--- config.mk ---
export PLATFORM = ihp-sg13g2
export DESIGN_NAME = bus_transfer_sequencer
export DESIGN_NICKNAME = d
export VERILOG_FILES = /design/src/rtl/bus_seq_pkg.sv /design/src/rtl/bus_transfer_sequencer_rr_arbiter.sv /design/src/rtl/bus_transfer_sequencer.sv
export SDC_FILE = /design/constraint.sdc
export NUM_CORES = 1
export LEC_CHECK = 0
export BUFFER_PORTS_ARGS = -buffer_cell sg13g2_buf_4
export CAP_MARGIN = 20
export CORE_MARGIN = 17
export CORE_UTILIZATION = 47
export DETAILED_ROUTE_END_ITERATION = 10
export GPL_ROUTABILITY_DRIVEN = 1
export PLACE_DENSITY = 0.89
export SLEW_MARGIN = 20
export SYNTH_ARGS = -nofsm -noshare
export SYNTH_HDL_FRONTEND = slang
export SYNTH_SLANG_ARGS = --single-unit
--- constraint.sdc ---
create_clock -name clock -period 3.3 [get_ports clock]
set_input_delay 0.99 -clock clock [delete_from_list [all_inputs] [get_ports clock]]
set_output_delay 0.99 -clock clock [all_outputs]
set_load 0.05 [all_outputs]
--- src/rtl/bus_seq_pkg.sv ---
// bus_seq_pkg: bus source codes, sequencer FSM states and source validity helper
package bus_seq_pkg;

    localparam logic [4:0] SEL_NONE = 5'd0;
    localparam logic [4:0] SEL_R0  = 5'd1,  SEL_R1  = 5'd2,  SEL_R2  = 5'd3,  SEL_R3  = 5'd4;
    localparam logic [4:0] SEL_R4  = 5'd5,  SEL_R5  = 5'd6,  SEL_R6  = 5'd7,  SEL_R7  = 5'd8;
    localparam logic [4:0] SEL_R8  = 5'd9,  SEL_R9  = 5'd10, SEL_R10 = 5'd11, SEL_R11 = 5'd12;
    localparam logic [4:0] SEL_R12 = 5'd13, SEL_R13 = 5'd14, SEL_R14 = 5'd15, SEL_R15 = 5'd16;
    localparam logic [4:0] SEL_HI  = 5'd17, SEL_LO  = 5'd18, SEL_ZHI = 5'd19, SEL_ZLO = 5'd20;
    localparam logic [4:0] SEL_PC  = 5'd21, SEL_MDR = 5'd22, SEL_INPORT = 5'd23, SEL_C = 5'd24;
    localparam logic [4:0] SEL_Y   = 5'd25;
    localparam logic [4:0] SEL_MAX = SEL_Y;

    typedef enum logic [2:0] {ST_IDLE, ST_GRANT, ST_DRIVE, ST_LOAD, ST_DONE} state_t;

    function automatic logic src_valid(input logic [4:0] s);
        return (s != SEL_NONE) && (s <= SEL_MAX);
    endfunction

endpackage

--- src/rtl/bus_transfer_sequencer_rr_arbiter.sv ---
// rr_arbiter: round-robin pick of the first active request at or after rr_ptr
module rr_arbiter #(
    parameter int NUM_REQ = 4,
    parameter int IW      = $clog2(NUM_REQ)
) (
    input  logic [NUM_REQ-1:0] req,
    input  logic [IW-1:0]      rr_ptr,
    output logic [NUM_REQ-1:0] winner,
    output logic [IW-1:0]      winner_idx
);

    logic [IW-1:0] k;

    // Scan downward so the last hit kept is the one closest to rr_ptr
    always_comb begin
        k          = '0;
        winner_idx = '0;
        for (int i = NUM_REQ - 1; i >= 0; i--) begin
            k = IW'((int'(rr_ptr) + i) % NUM_REQ);
            if (req[k]) winner_idx = k;
        end
        winner = (|req) ? (NUM_REQ'(1) << winner_idx) : '0;
    end

endmodule

--- src/rtl/bus_transfer_sequencer.sv ---
// bus_transfer_sequencer: round-robin bus transfer FSM (IDLE/GRANT/DRIVE/LOAD/DONE);
// defining BUS_SEQ_SRC_CHECK_EN adds port err and skips DRIVE/LOAD for invalid source codes
module bus_transfer_sequencer
    import bus_seq_pkg::*;
#(
    parameter int NUM_REQ       = 4,
    parameter int SETTLE_CYCLES = 1
) (
    input  logic                 clock,
    input  logic                 clear,
    input  logic [NUM_REQ-1:0]   req,
    input  logic [NUM_REQ*5-1:0] src_sel,
    input  logic [NUM_REQ*5-1:0] dst_id,
    output logic [NUM_REQ-1:0]   grant,
    output logic [NUM_REQ-1:0]   done,
    output logic [4:0]           select_signal,
    output logic [31:0]          dst_load,
`ifdef BUS_SEQ_SRC_CHECK_EN
    output logic                 err,
`endif
    output logic                 busy
);

    localparam int IW = $clog2(NUM_REQ);

    state_t             state_q, state_d;
    logic [IW-1:0]      rr_ptr_q, rr_ptr_d, idx_q, idx_d, win_idx;
    logic [NUM_REQ-1:0] win_q, win_d, win_oh;
    logic [4:0]         src_q, src_d, dst_q, dst_d;
    logic [1:0]         cnt_q, cnt_d;
    logic [4:0]         src_a [NUM_REQ];
    logic [4:0]         dst_a [NUM_REQ];
    logic               skip;

    for (genvar g = 0; g < NUM_REQ; g++) begin : g_unpack
        assign src_a[g] = src_sel[g*5 +: 5];
        assign dst_a[g] = dst_id[g*5 +: 5];
    end

`ifdef BUS_SEQ_SRC_CHECK_EN
    assign skip = !src_valid(src_q);
`else
    assign skip = 1'b0;
`endif

    rr_arbiter #(.NUM_REQ(NUM_REQ)) u_arb (
        .req        (req),
        .rr_ptr     (rr_ptr_q),
        .winner     (win_oh),
        .winner_idx (win_idx)
    );

    // State and captured transfer context; clear aborts any transfer at once
    always_ff @(posedge clock or negedge clear) begin
        if (!clear) begin
            state_q  <= ST_IDLE;
            rr_ptr_q <= '0;
            idx_q    <= '0;
            win_q    <= '0;
            src_q    <= SEL_NONE;
            dst_q    <= '0;
            cnt_q    <= '0;
        end else begin
            state_q  <= state_d;
            rr_ptr_q <= rr_ptr_d;
            idx_q    <= idx_d;
            win_q    <= win_d;
            src_q    <= src_d;
            dst_q    <= dst_d;
            cnt_q    <= cnt_d;
        end
    end

    // Next state; the winner and its codes are latched as the request is accepted
    always_comb begin
        state_d  = state_q;
        rr_ptr_d = rr_ptr_q;
        idx_d    = idx_q;
        win_d    = win_q;
        src_d    = src_q;
        dst_d    = dst_q;
        cnt_d    = (state_q == ST_DRIVE) ? cnt_q + 2'd1 : 2'd0;
        case (state_q)
            ST_IDLE: if (|req) begin
                state_d = ST_GRANT;
                win_d   = win_oh;
                idx_d   = win_idx;
                src_d   = src_a[win_idx];
                dst_d   = dst_a[win_idx];
            end
            ST_GRANT: begin
                state_d  = skip ? ST_DONE : ST_DRIVE;
                rr_ptr_d = (idx_q == IW'(NUM_REQ - 1)) ? '0 : idx_q + 1'b1;
            end
            ST_DRIVE: state_d = (cnt_q == 2'(SETTLE_CYCLES - 1)) ? ST_LOAD : ST_DRIVE;
            ST_LOAD:  state_d = ST_DONE;
            ST_DONE:  state_d = ST_IDLE;
            default:  state_d = ST_IDLE;
        endcase
    end

    // Outputs decoded purely from state so clear zeroes them without waiting for a clock
    always_comb begin
        busy          = (state_q != ST_IDLE);
        grant         = busy ? win_q : '0;
        done          = (state_q == ST_DONE) ? win_q : '0;
        select_signal = (state_q == ST_DRIVE || state_q == ST_LOAD) ? src_q : SEL_NONE;
        dst_load      = (state_q == ST_LOAD) ? (32'd1 << dst_q) : '0;
`ifdef BUS_SEQ_SRC_CHECK_EN
        err           = (state_q == ST_DONE) && skip;
`endif
    end

endmodule

==> impl_metrics.tcl, run 1 <==
set metrics [dict create \
    end_kind "output port" \
    min_period_ns 2.32 \
    grt_usage_pct 8.25 \
    antenna_cells 0 \
    placed_cells 290 \
    routed-wl-metal3_mm 2.98 \
    fmax_mhz 431 \
    cpMostUsedCell "nor2b_1" \
    design.die.area_sq_um 12300 \
    wl_metal4_microns 268 \
    final_hold_viol_count 0 \
    die_y_microns 111 \
    antenna_found_initial 0 \
    cts_tree "built" \
    core_area_sq_um 5520 \
    chipWidth_microns 111 \
    rows 19 \
    tightest_slew_ns 0.282 \
    grt_start_max_net_pins 9 \
    rsz0062_at_grt "no" \
    gp_congestion 0.594 \
    postRouteAntennaNets 0 \
    drt_iter0_drc 77 \
    skew_ns 0.00419 \
    drv_slew 0 \
    postCtsSetupRepairBufs 0 \
    cts_sinks 23 \
    clk-insertion-delay-late_ns 0.19 \
    grt_pass1_wl_mm 11.4 \
    critPathSlowestCell "dfrbpq_1" \
    ctsHoldBuffers 0 \
    p_leak_nw 120 \
    routed_wl_mm 7.23 \
    synth_nets 239 \
    final_cells 296 \
    tap-cell-count 0 \
    path_clk_slew_ns 0.04 \
    cts.root.buffer_cell "buf_4" \
    hold_path.class "reg -> reg" \
    slowest_delay_ns 0.25 \
    crit_type "reg -> out" \
    fillCellCount 244 \
    drc 0 \
    fin_nets 343 \
    initial_core_util_pct 50.7 \
    avgSynthCellArea_sq_um 14.5 \
    metal2Wirelength_mm 3.98 \
    syn-cell-area_sq_um 2790 \
    critPathMaxFanout 6 \
    pwr_density_cell_nw_per_um2 327 \
    ys_seq_area_share_pct 40.3 \
    irDropWorstVdd_v 0.00337 \
    drive_above_1_share_pct 33.1 \
    grt_pass1_vias 1709 \
    cts_resized 0 \
    drtPass1Iterations 4 \
    critPathLaunchType "flip-flop" \
    fin_crit_sh_pct 70.4 \
    drv_fanout 0 \
    ys_seq_elements 23 \
    status "complete, no violations" \
    whs_ns 0.287 \
    syn_to_final_growth_pct 50.6 \
    overflow 0 \
    setup_tns_ns 0 \
    crit_chain "nand2_1 > nor3_1 > nor2b_1 > nor2b_1 > buf_4" \
    hpwlAfterDp_mm 6.30 \
    ys_types 25 \
    clockBufferDepth 2 \
    ys.warnings.count 1 \
    ios 92 \
    final_common_cell "buf_4" \
    htreeDepth 2 \
    worstPathArrival_ns 1.33 \
    required_ns 2.31 \
    routed_via_density 5.43 \
    detail_route.wl_per_cell_microns 24.4 \
    max-cap-violations 0 \
    portBuffers 91 \
    layout_common_cells "96 x buf_4, 24 x and2_1, 23 x dfrbpq_1" \
    cts_buffers 5 \
    ys.flop_type "dfrbpq_1" \
    vias 1608 \
    setup_viol 0 \
    maxSlewHeadroom_pct 88.7 \
    synth_cells 193 \
]
## path summary, 6_finish.rpt
| kind | from | endpoint | depth (start not counted) | slack [ns] |
|---|---|---|---|---|
| max in group asynchronous | clear | dst_q[0] | 3 | 1.83 |
| min in group asynchronous | clear | dst_q[1] | 1 | 0.97 |
| setup reg to reg | rr_ptr_q[1] | dst_q[1] | 8 | 1.64 |
| setup / recovery | state_q[1] | dst_load[14] | 5 | 0.98 |
| hold reg to reg | cnt_q[0] | cnt_q[0] | 1 | 0.29 |
| hold / removal | cnt_q[0] | cnt_q[0] | 1 | 0.29 |
## logic make-up (layout without fill, tap and decap cells)
group,Yosys count,after routing,share of synthesized area (%)
buf+inv,16,119,4.61
xor+xnor,3,3,1.56
simple gates,101,101,31.2
compound gates,35,35,12.5
flops,23,23,40.3
mux,15,15,9.74
## power breakdown
group / total (mW) / switching, mW / internal (mW)
Clock: 0.114 / 0.0576 / 0.0567
Sequential: 0.631 / 0.0758 / 0.555
Combinational: 0.632 / 0.360 / 0.272
## final cells by class
class	instances	area, sq um	area share (%)
multi-input cells	154	1540	36.6
repair buffers	104	1420	33.6
clock inverters	1	5.44	0.129
clock buffers	5	72.6	1.72
flip-flops and latches	23	1130	26.8
inverters	9	49.0	1.16
## critical path: cells and delay by family (launching register included)
kind / cells / cell delay [ns]
buffers and inverters: 1 / 0.15
and+or+nand+nor: 4 / 0.75
DFF: 1 / 0.25
## through the flow
stage	utilization, %	cell area [sq um]	power [mW]	worst slack, ns
floorplan	-	2790	1.07	1.13
CTS	76.3	4210	1.38	0.970
finish	76.3	4210	1.38	0.978
global placement	74.9	4130	1.25	0.981
detailed placement	74.9	4130	1.27	0.878
global route	76.3	4210	1.46	0.835
## Yosys cell counts, types with 2 or more instances
cell type	number	area (sq um)
and2_1	24	218
dfrbpq_1	23	1130
nor2b_1	20	181
nor2_1	18	131
nand2_1	16	116
mux2_1	15	272
a22oi_1	13	141
a21oi_1	10	90.7
o21ai_1	10	90.7
inv_1	9	49.0
nand2b_1	9	81.6
nor3_1	8	72.6
buf_2	3	27.2
xnor2_1	3	43.5
buf_1	2	14.5
## layer usage
layer	up-vias	part of all wire, %	global-route usage, %
Metal4	0	3.7	0.232
Metal3	37	41	12.5
Metal2	697	55	21.3
Metal1	874	-	-
Metal5	-	0	0
## registers in the layout, summed over array words and instances (netlist names)
signal    count
dst_q         5
win_q         4
rr_ptr_q      2
idx_q         2
cnt_q         2
src_q         5
state_q       3
No activity file was read; power rests on OpenSTA's default activity.
==> run 2: changes to the inputs <==
- clock period: 3.3 -> 2.4 ns (I/O delays scaled with it)
==> impl_metrics.tcl, run 2 (synthesized netlist as in run 1, its figures left out) <==
set metrics [dict create \
    chipWidth_microns 111 \
    power.total_mw 1.90 \
    metal2Wirelength_mm 4.16 \
    drc 0 \
    vias 1617 \
    cts_resized 0 \
    path_clk_slew_ns 0.04 \
    postRouteAntennaNets 0 \
    swShare_pct 35.7 \
    fin_crit_sh_pct 86.7 \
    r2r-start "rr_ptr_q[1]" \
    worstPathArrival_ns 1.36 \
    max-cap-violations 0 \
    design.die.area_sq_um 12300 \
    layout_common_cells "96 x buf_4, 24 x and2_1, 23 x dfrbpq_1" \
    final_hold_viol_count 0 \
    placed_cell_area_sq_um 4130 \
    final_cells 296 \
    p_int_mw 1.22 \
    postCtsSetupRepairBufs 0 \
    worstRegToRegCells 8 \
    setup_tns_ns 0 \
    cts_tree "built" \
    drv_fanout 0 \
    endpoint "dst_load[15]" \
    clockBufferDepth 2 \
    cts.root.buffer_cell "buf_4" \
    irDropWorstVdd_v 0.00331 \
    critPathLaunchType "flip-flop" \
    skew_ns 0.00608 \
    core_area_sq_um 5520 \
    p_leak_nw 120 \
    tightest_slew_ns 0.272 \
    status "complete, no violations" \
    fin_nets 343 \
    drtPass1Iterations 4 \
    initial_core_util_pct 50.7 \
    antenna_cells 0 \
    drv_slew 0 \
    hpwlAfterDp_mm 6.29 \
    hold_path.class "reg -> reg" \
    detail_route.wl_per_cell_microns 24.7 \
    design_area_sq_um 4210 \
    timing.final.ws_setup_ns 0.318 \
    cts_sinks 23 \
    routed_via_density 5.46 \
    crit_type "reg -> out" \
    grt_pass1_wl_mm 11.4 \
    combPwrFrac_pct 46.3 \
    drt_iter0_drc 72 \
    die_y_microns 111 \
    pwr_density_cell_nw_per_um2 451 \
    critPathMaxFanout 6 \
    r2r_slack_ns 0.89 \
    min_period_ns 2.08 \
    whs_ns 0.292 \
    crit_chain "nand2_1 > nor3_1 > nor2b_1 > and3_1 > buf_4" \
    routed-wl-metal3_mm 3.07 \
    overflow 0 \
    drive_above_1_share_pct 33.8 \
    rsz0062_at_grt "no" \
    syn_to_final_growth_pct 50.7 \
    fmax_mhz 480 \
    pre_cts_ws_ns 0.423 \
    rows 19 \
    largestRegisters "dst_q x5, src_q x5, win_q x4" \
    grt_start_max_net_pins 9 \
    critPathSlowestCell "dfrbpq_1" \
    grt_usage_pct 8.32 \
    antenna_found_initial 0 \
    placed_cells 290 \
    startpoint "state_q[1]" \
    required_ns 1.68 \
    power_switching_mw 0.678 \
    ios 92 \
    routed_wl_mm 7.30 \
    ctsHoldBuffers 0 \
    p_clk_share_pct 8.3 \
    cts_buffers 5 \
    htreeDepth 2 \
    setup_viol 0 \
    clk-insertion-delay-late_ns 0.19 \
    maxSlewHeadroom_pct 89.2 \
    r2r-end "dst_q[1]" \
    tap-cell-count 0 \
    slowest_delay_ns 0.25 \
    final_common_cell "buf_4" \
    utilization_pct 76.3 \
    end_kind "output port" \
    gp_congestion 0.591 \
    seq_power_share_pct 45.5 \
    wl_metal4_microns 68 \
    grt_pass1_vias 1682 \
    portBuffers 91 \
]
==> run 2: changes by cell type in the layout (fill, tap and decap cells not counted) <==
cell	previous run	this run
buf_1	13	11
buf_2	0	2
==> run 2: cell type report <==
cell class                      instances  area [sq um]
Fill cell                             255          1300
Inverter                                9          49.0
Multi-Input combinational cell        154          1540
Sequential cell                        23          1130
Timing Repair Buffer                  104          1420
Clock buffer                            5          72.6
Clock inverter                          1          5.44
==> run 2: power by group through the flow <==
stage	clock network, mW	registers (mW)	logic [mW]
after detailed placement	0	0.872	0.875
after global routing	0.176	0.881	0.961
after CTS	0.159	0.864	0.881
after floorplan	0	0.843	0.630
after global placement	0	0.866	0.856
final	0.157	0.863	0.878
==> run 2: routing by layer <==
layer	vias to the layer above	share of wire, %	track usage, %
Metal4	0	0.93	0
Metal3	14	42	12.5
Metal5	-	0	0
Metal1	876	-	-
Metal2	727	57	22.0
==> run 2: how the worst min path moves through the flow <==
| stage | endpoint | start | cells after the start | slack, ns |
|---|---|---|---|---|
| 6_report | cnt_q[0] | cnt_q[0] | 1 | 0.29 |
| 5_1_grt | cnt_q[0] | cnt_q[0] | 1 | 0.31 |
| 4_1_cts | cnt_q[0] | cnt_q[0] | 1 | 0.29 |
| 3_5_place_dp | cnt_q[0] | cnt_q[0] | 1 | 0.28 |
| 3_3_place_gp | cnt_q[0] | cnt_q[0] | 1 | 0.27 |
| 2_1_floorplan | cnt_q[0] | cnt_q[0] | 1 | 0.26 |
==> run 2: critical path, delay by kind of cell, from the launching register on <==
family | cells | cell delay [ns]
flops | 1 | 0.25
buf+inv | 1 | 0.13
simple gates | 4 | 0.79
==> run 3: changes to the inputs <==
- CORE_UTILIZATION: 47 -> 40
- PLACE_DENSITY: 0.89 -> 0.78
==> impl_metrics.tcl, run 3 (synthesized netlist as in run 1, its figures left out) <==
set metrics [dict create \
    irDropWorstVdd_v 0.00509 \
    r2r_slack_ns 0.83 \
    fmax_mhz 496 \
    critPathLaunchType "flip-flop" \
    timing.final.ws_setup_ns 0.383 \
    required_ns 1.68 \
    syn_to_final_growth_pct 51.7 \
    antenna_cells 0 \
    routed_via_density 5.41 \
    worstPathArrival_ns 1.30 \
    core_area_sq_um 6590 \
    fillCellCount 361 \
    drive_above_1_share_pct 33.4 \
    drv_slew 0 \
    rows 21 \
    antenna_found_initial 0 \
    clk-insertion-delay-late_ns 0.19 \
    htreeDepth 2 \
    drt_iter0_drc 59 \
    hpwlAfterDp_mm 5.97 \
    gp_congestion 0.554 \
    maxSlewHeadroom_pct 78.5 \
    clockBufferDepth 2 \
    vias 1618 \
    min_period_ns 2.02 \
    max-cap-violations 0 \
    portBuffers 91 \
    detail_route.wl_per_cell_microns 23.4 \
    ctsHoldBuffers 0 \
    postRouteAntennaNets 0 \
    design.die.area_sq_um 13800 \
    pwr_density_cell_nw_per_um2 448 \
    grt_pass1_wl_mm 10.5 \
    ios 92 \
    grt_start_max_net_pins 9 \
    crit_type "reg -> out" \
    p_leak_nw 182 \
    fin_crit_sh_pct 84.1 \
    critPathMaxFanout 6 \
    skew_ns 0.00231 \
    fin_nets 346 \
    die_y_microns 118 \
    cts_buffers 5 \
    cts.root.buffer_cell "buf_4" \
    grt_pass1_vias 1547 \
    overflow 0 \
    grt_usage_pct 6.81 \
    cts_tree "built" \
    final_common_cell "buf_4" \
    routed_wl_mm 7.00 \
    setup_tns_ns 0 \
    drv_fanout 0 \
    end_kind "output port" \
    postCtsSetupRepairBufs 0 \
    chipWidth_microns 118 \
    largestRegisters "dst_q x5, src_q x5, win_q x4" \
    layout_common_cells "97 x buf_4, 24 x and2_1, 23 x dfrbpq_1" \
    cts_sinks 23 \
    status "complete, no violations" \
    pre_cts_ws_ns 0.348 \
    tightest_slew_ns 0.539 \
    rsz0062_at_grt "no" \
    tap-cell-count 0 \
    drc 0 \
    setup_viol 0 \
    hold_path.class "reg -> reg" \
    final_hold_viol_count 0 \
    path_clk_slew_ns 0.04 \
    initial_core_util_pct 42.4 \
    drtPass1Iterations 4 \
    cts_resized 0 \
]
==> run 3: cell types whose count changed in the layout (fill, tap and decap cells not counted) <==
cell / previous run / this run
buf_1: 11 / 14
buf_2: 2 / 1
buf_4: 96 / 97
==> run 3: area by class of cell <==
type                            count  area, sq um  share of cell area, %
Multi-Input combinational cell    154         1540                   36.3
Inverter                            9         49.0                   1.16
Clock inverter                      1         5.44                  0.128
Clock buffer                        5         72.6                   1.71
Timing Repair Buffer              107         1450                   34.1
Sequential cell                    23         1130                   26.6
==> run 3: path summary, 6_finish.rpt <==
kind | start | to | depth (start not counted)
worst max-delay path | state_q[1] | dst_load[14] | 5
worst min-delay path | cnt_q[0] | cnt_q[0] | 1
worst max register to register | rr_ptr_q[1] | dst_q[1] | 6
worst min register to register | cnt_q[0] | cnt_q[0] | 1
max in group asynchronous | clear | dst_q[2] | 3
min in group asynchronous | clear | rr_ptr_q[0] | 1
==> run 3: power breakdown <==
part	switching [mW]	total, mW	internal, mW
clock network	0.0788	0.157	0.0779
registers	0.102	0.866	0.763
logic	0.487	0.874	0.387
total	0.668	1.90	1.23
==> run 3: routing by layer <==
metal   wire (microns)  vias up  global-route usage [%]
Metal1               -      882                       -
Metal2            4010      722                    18.1
Metal3            2920       14                    10.1
Metal4              63        0                       0
Metal5               0        -                       0
==> run 3: critical path: stages, from the launching register on <==
cell      delay (ns)
dfrbpq_1        0.25
nand2_1         0.15
nor3_1          0.21
nor2b_1         0.22
nor2b_1         0.14
buf_4           0.14
==> run 3: through the flow <==
step	std cells	hold slack, ns	area [sq um]	power [mW]	util [%]
6_report	299	0.288	4240	1.90	64.3
5_1_grt	299	0.309	4240	2.01	64.3
4_1_cts	299	0.294	4240	1.91	64.3
3_5_place_dp	293	0.283	4160	1.75	63.1
3_3_place_gp	293	0.273	4160	1.73	63.1
2_1_floorplan	193	0.257	2790	1.47	-
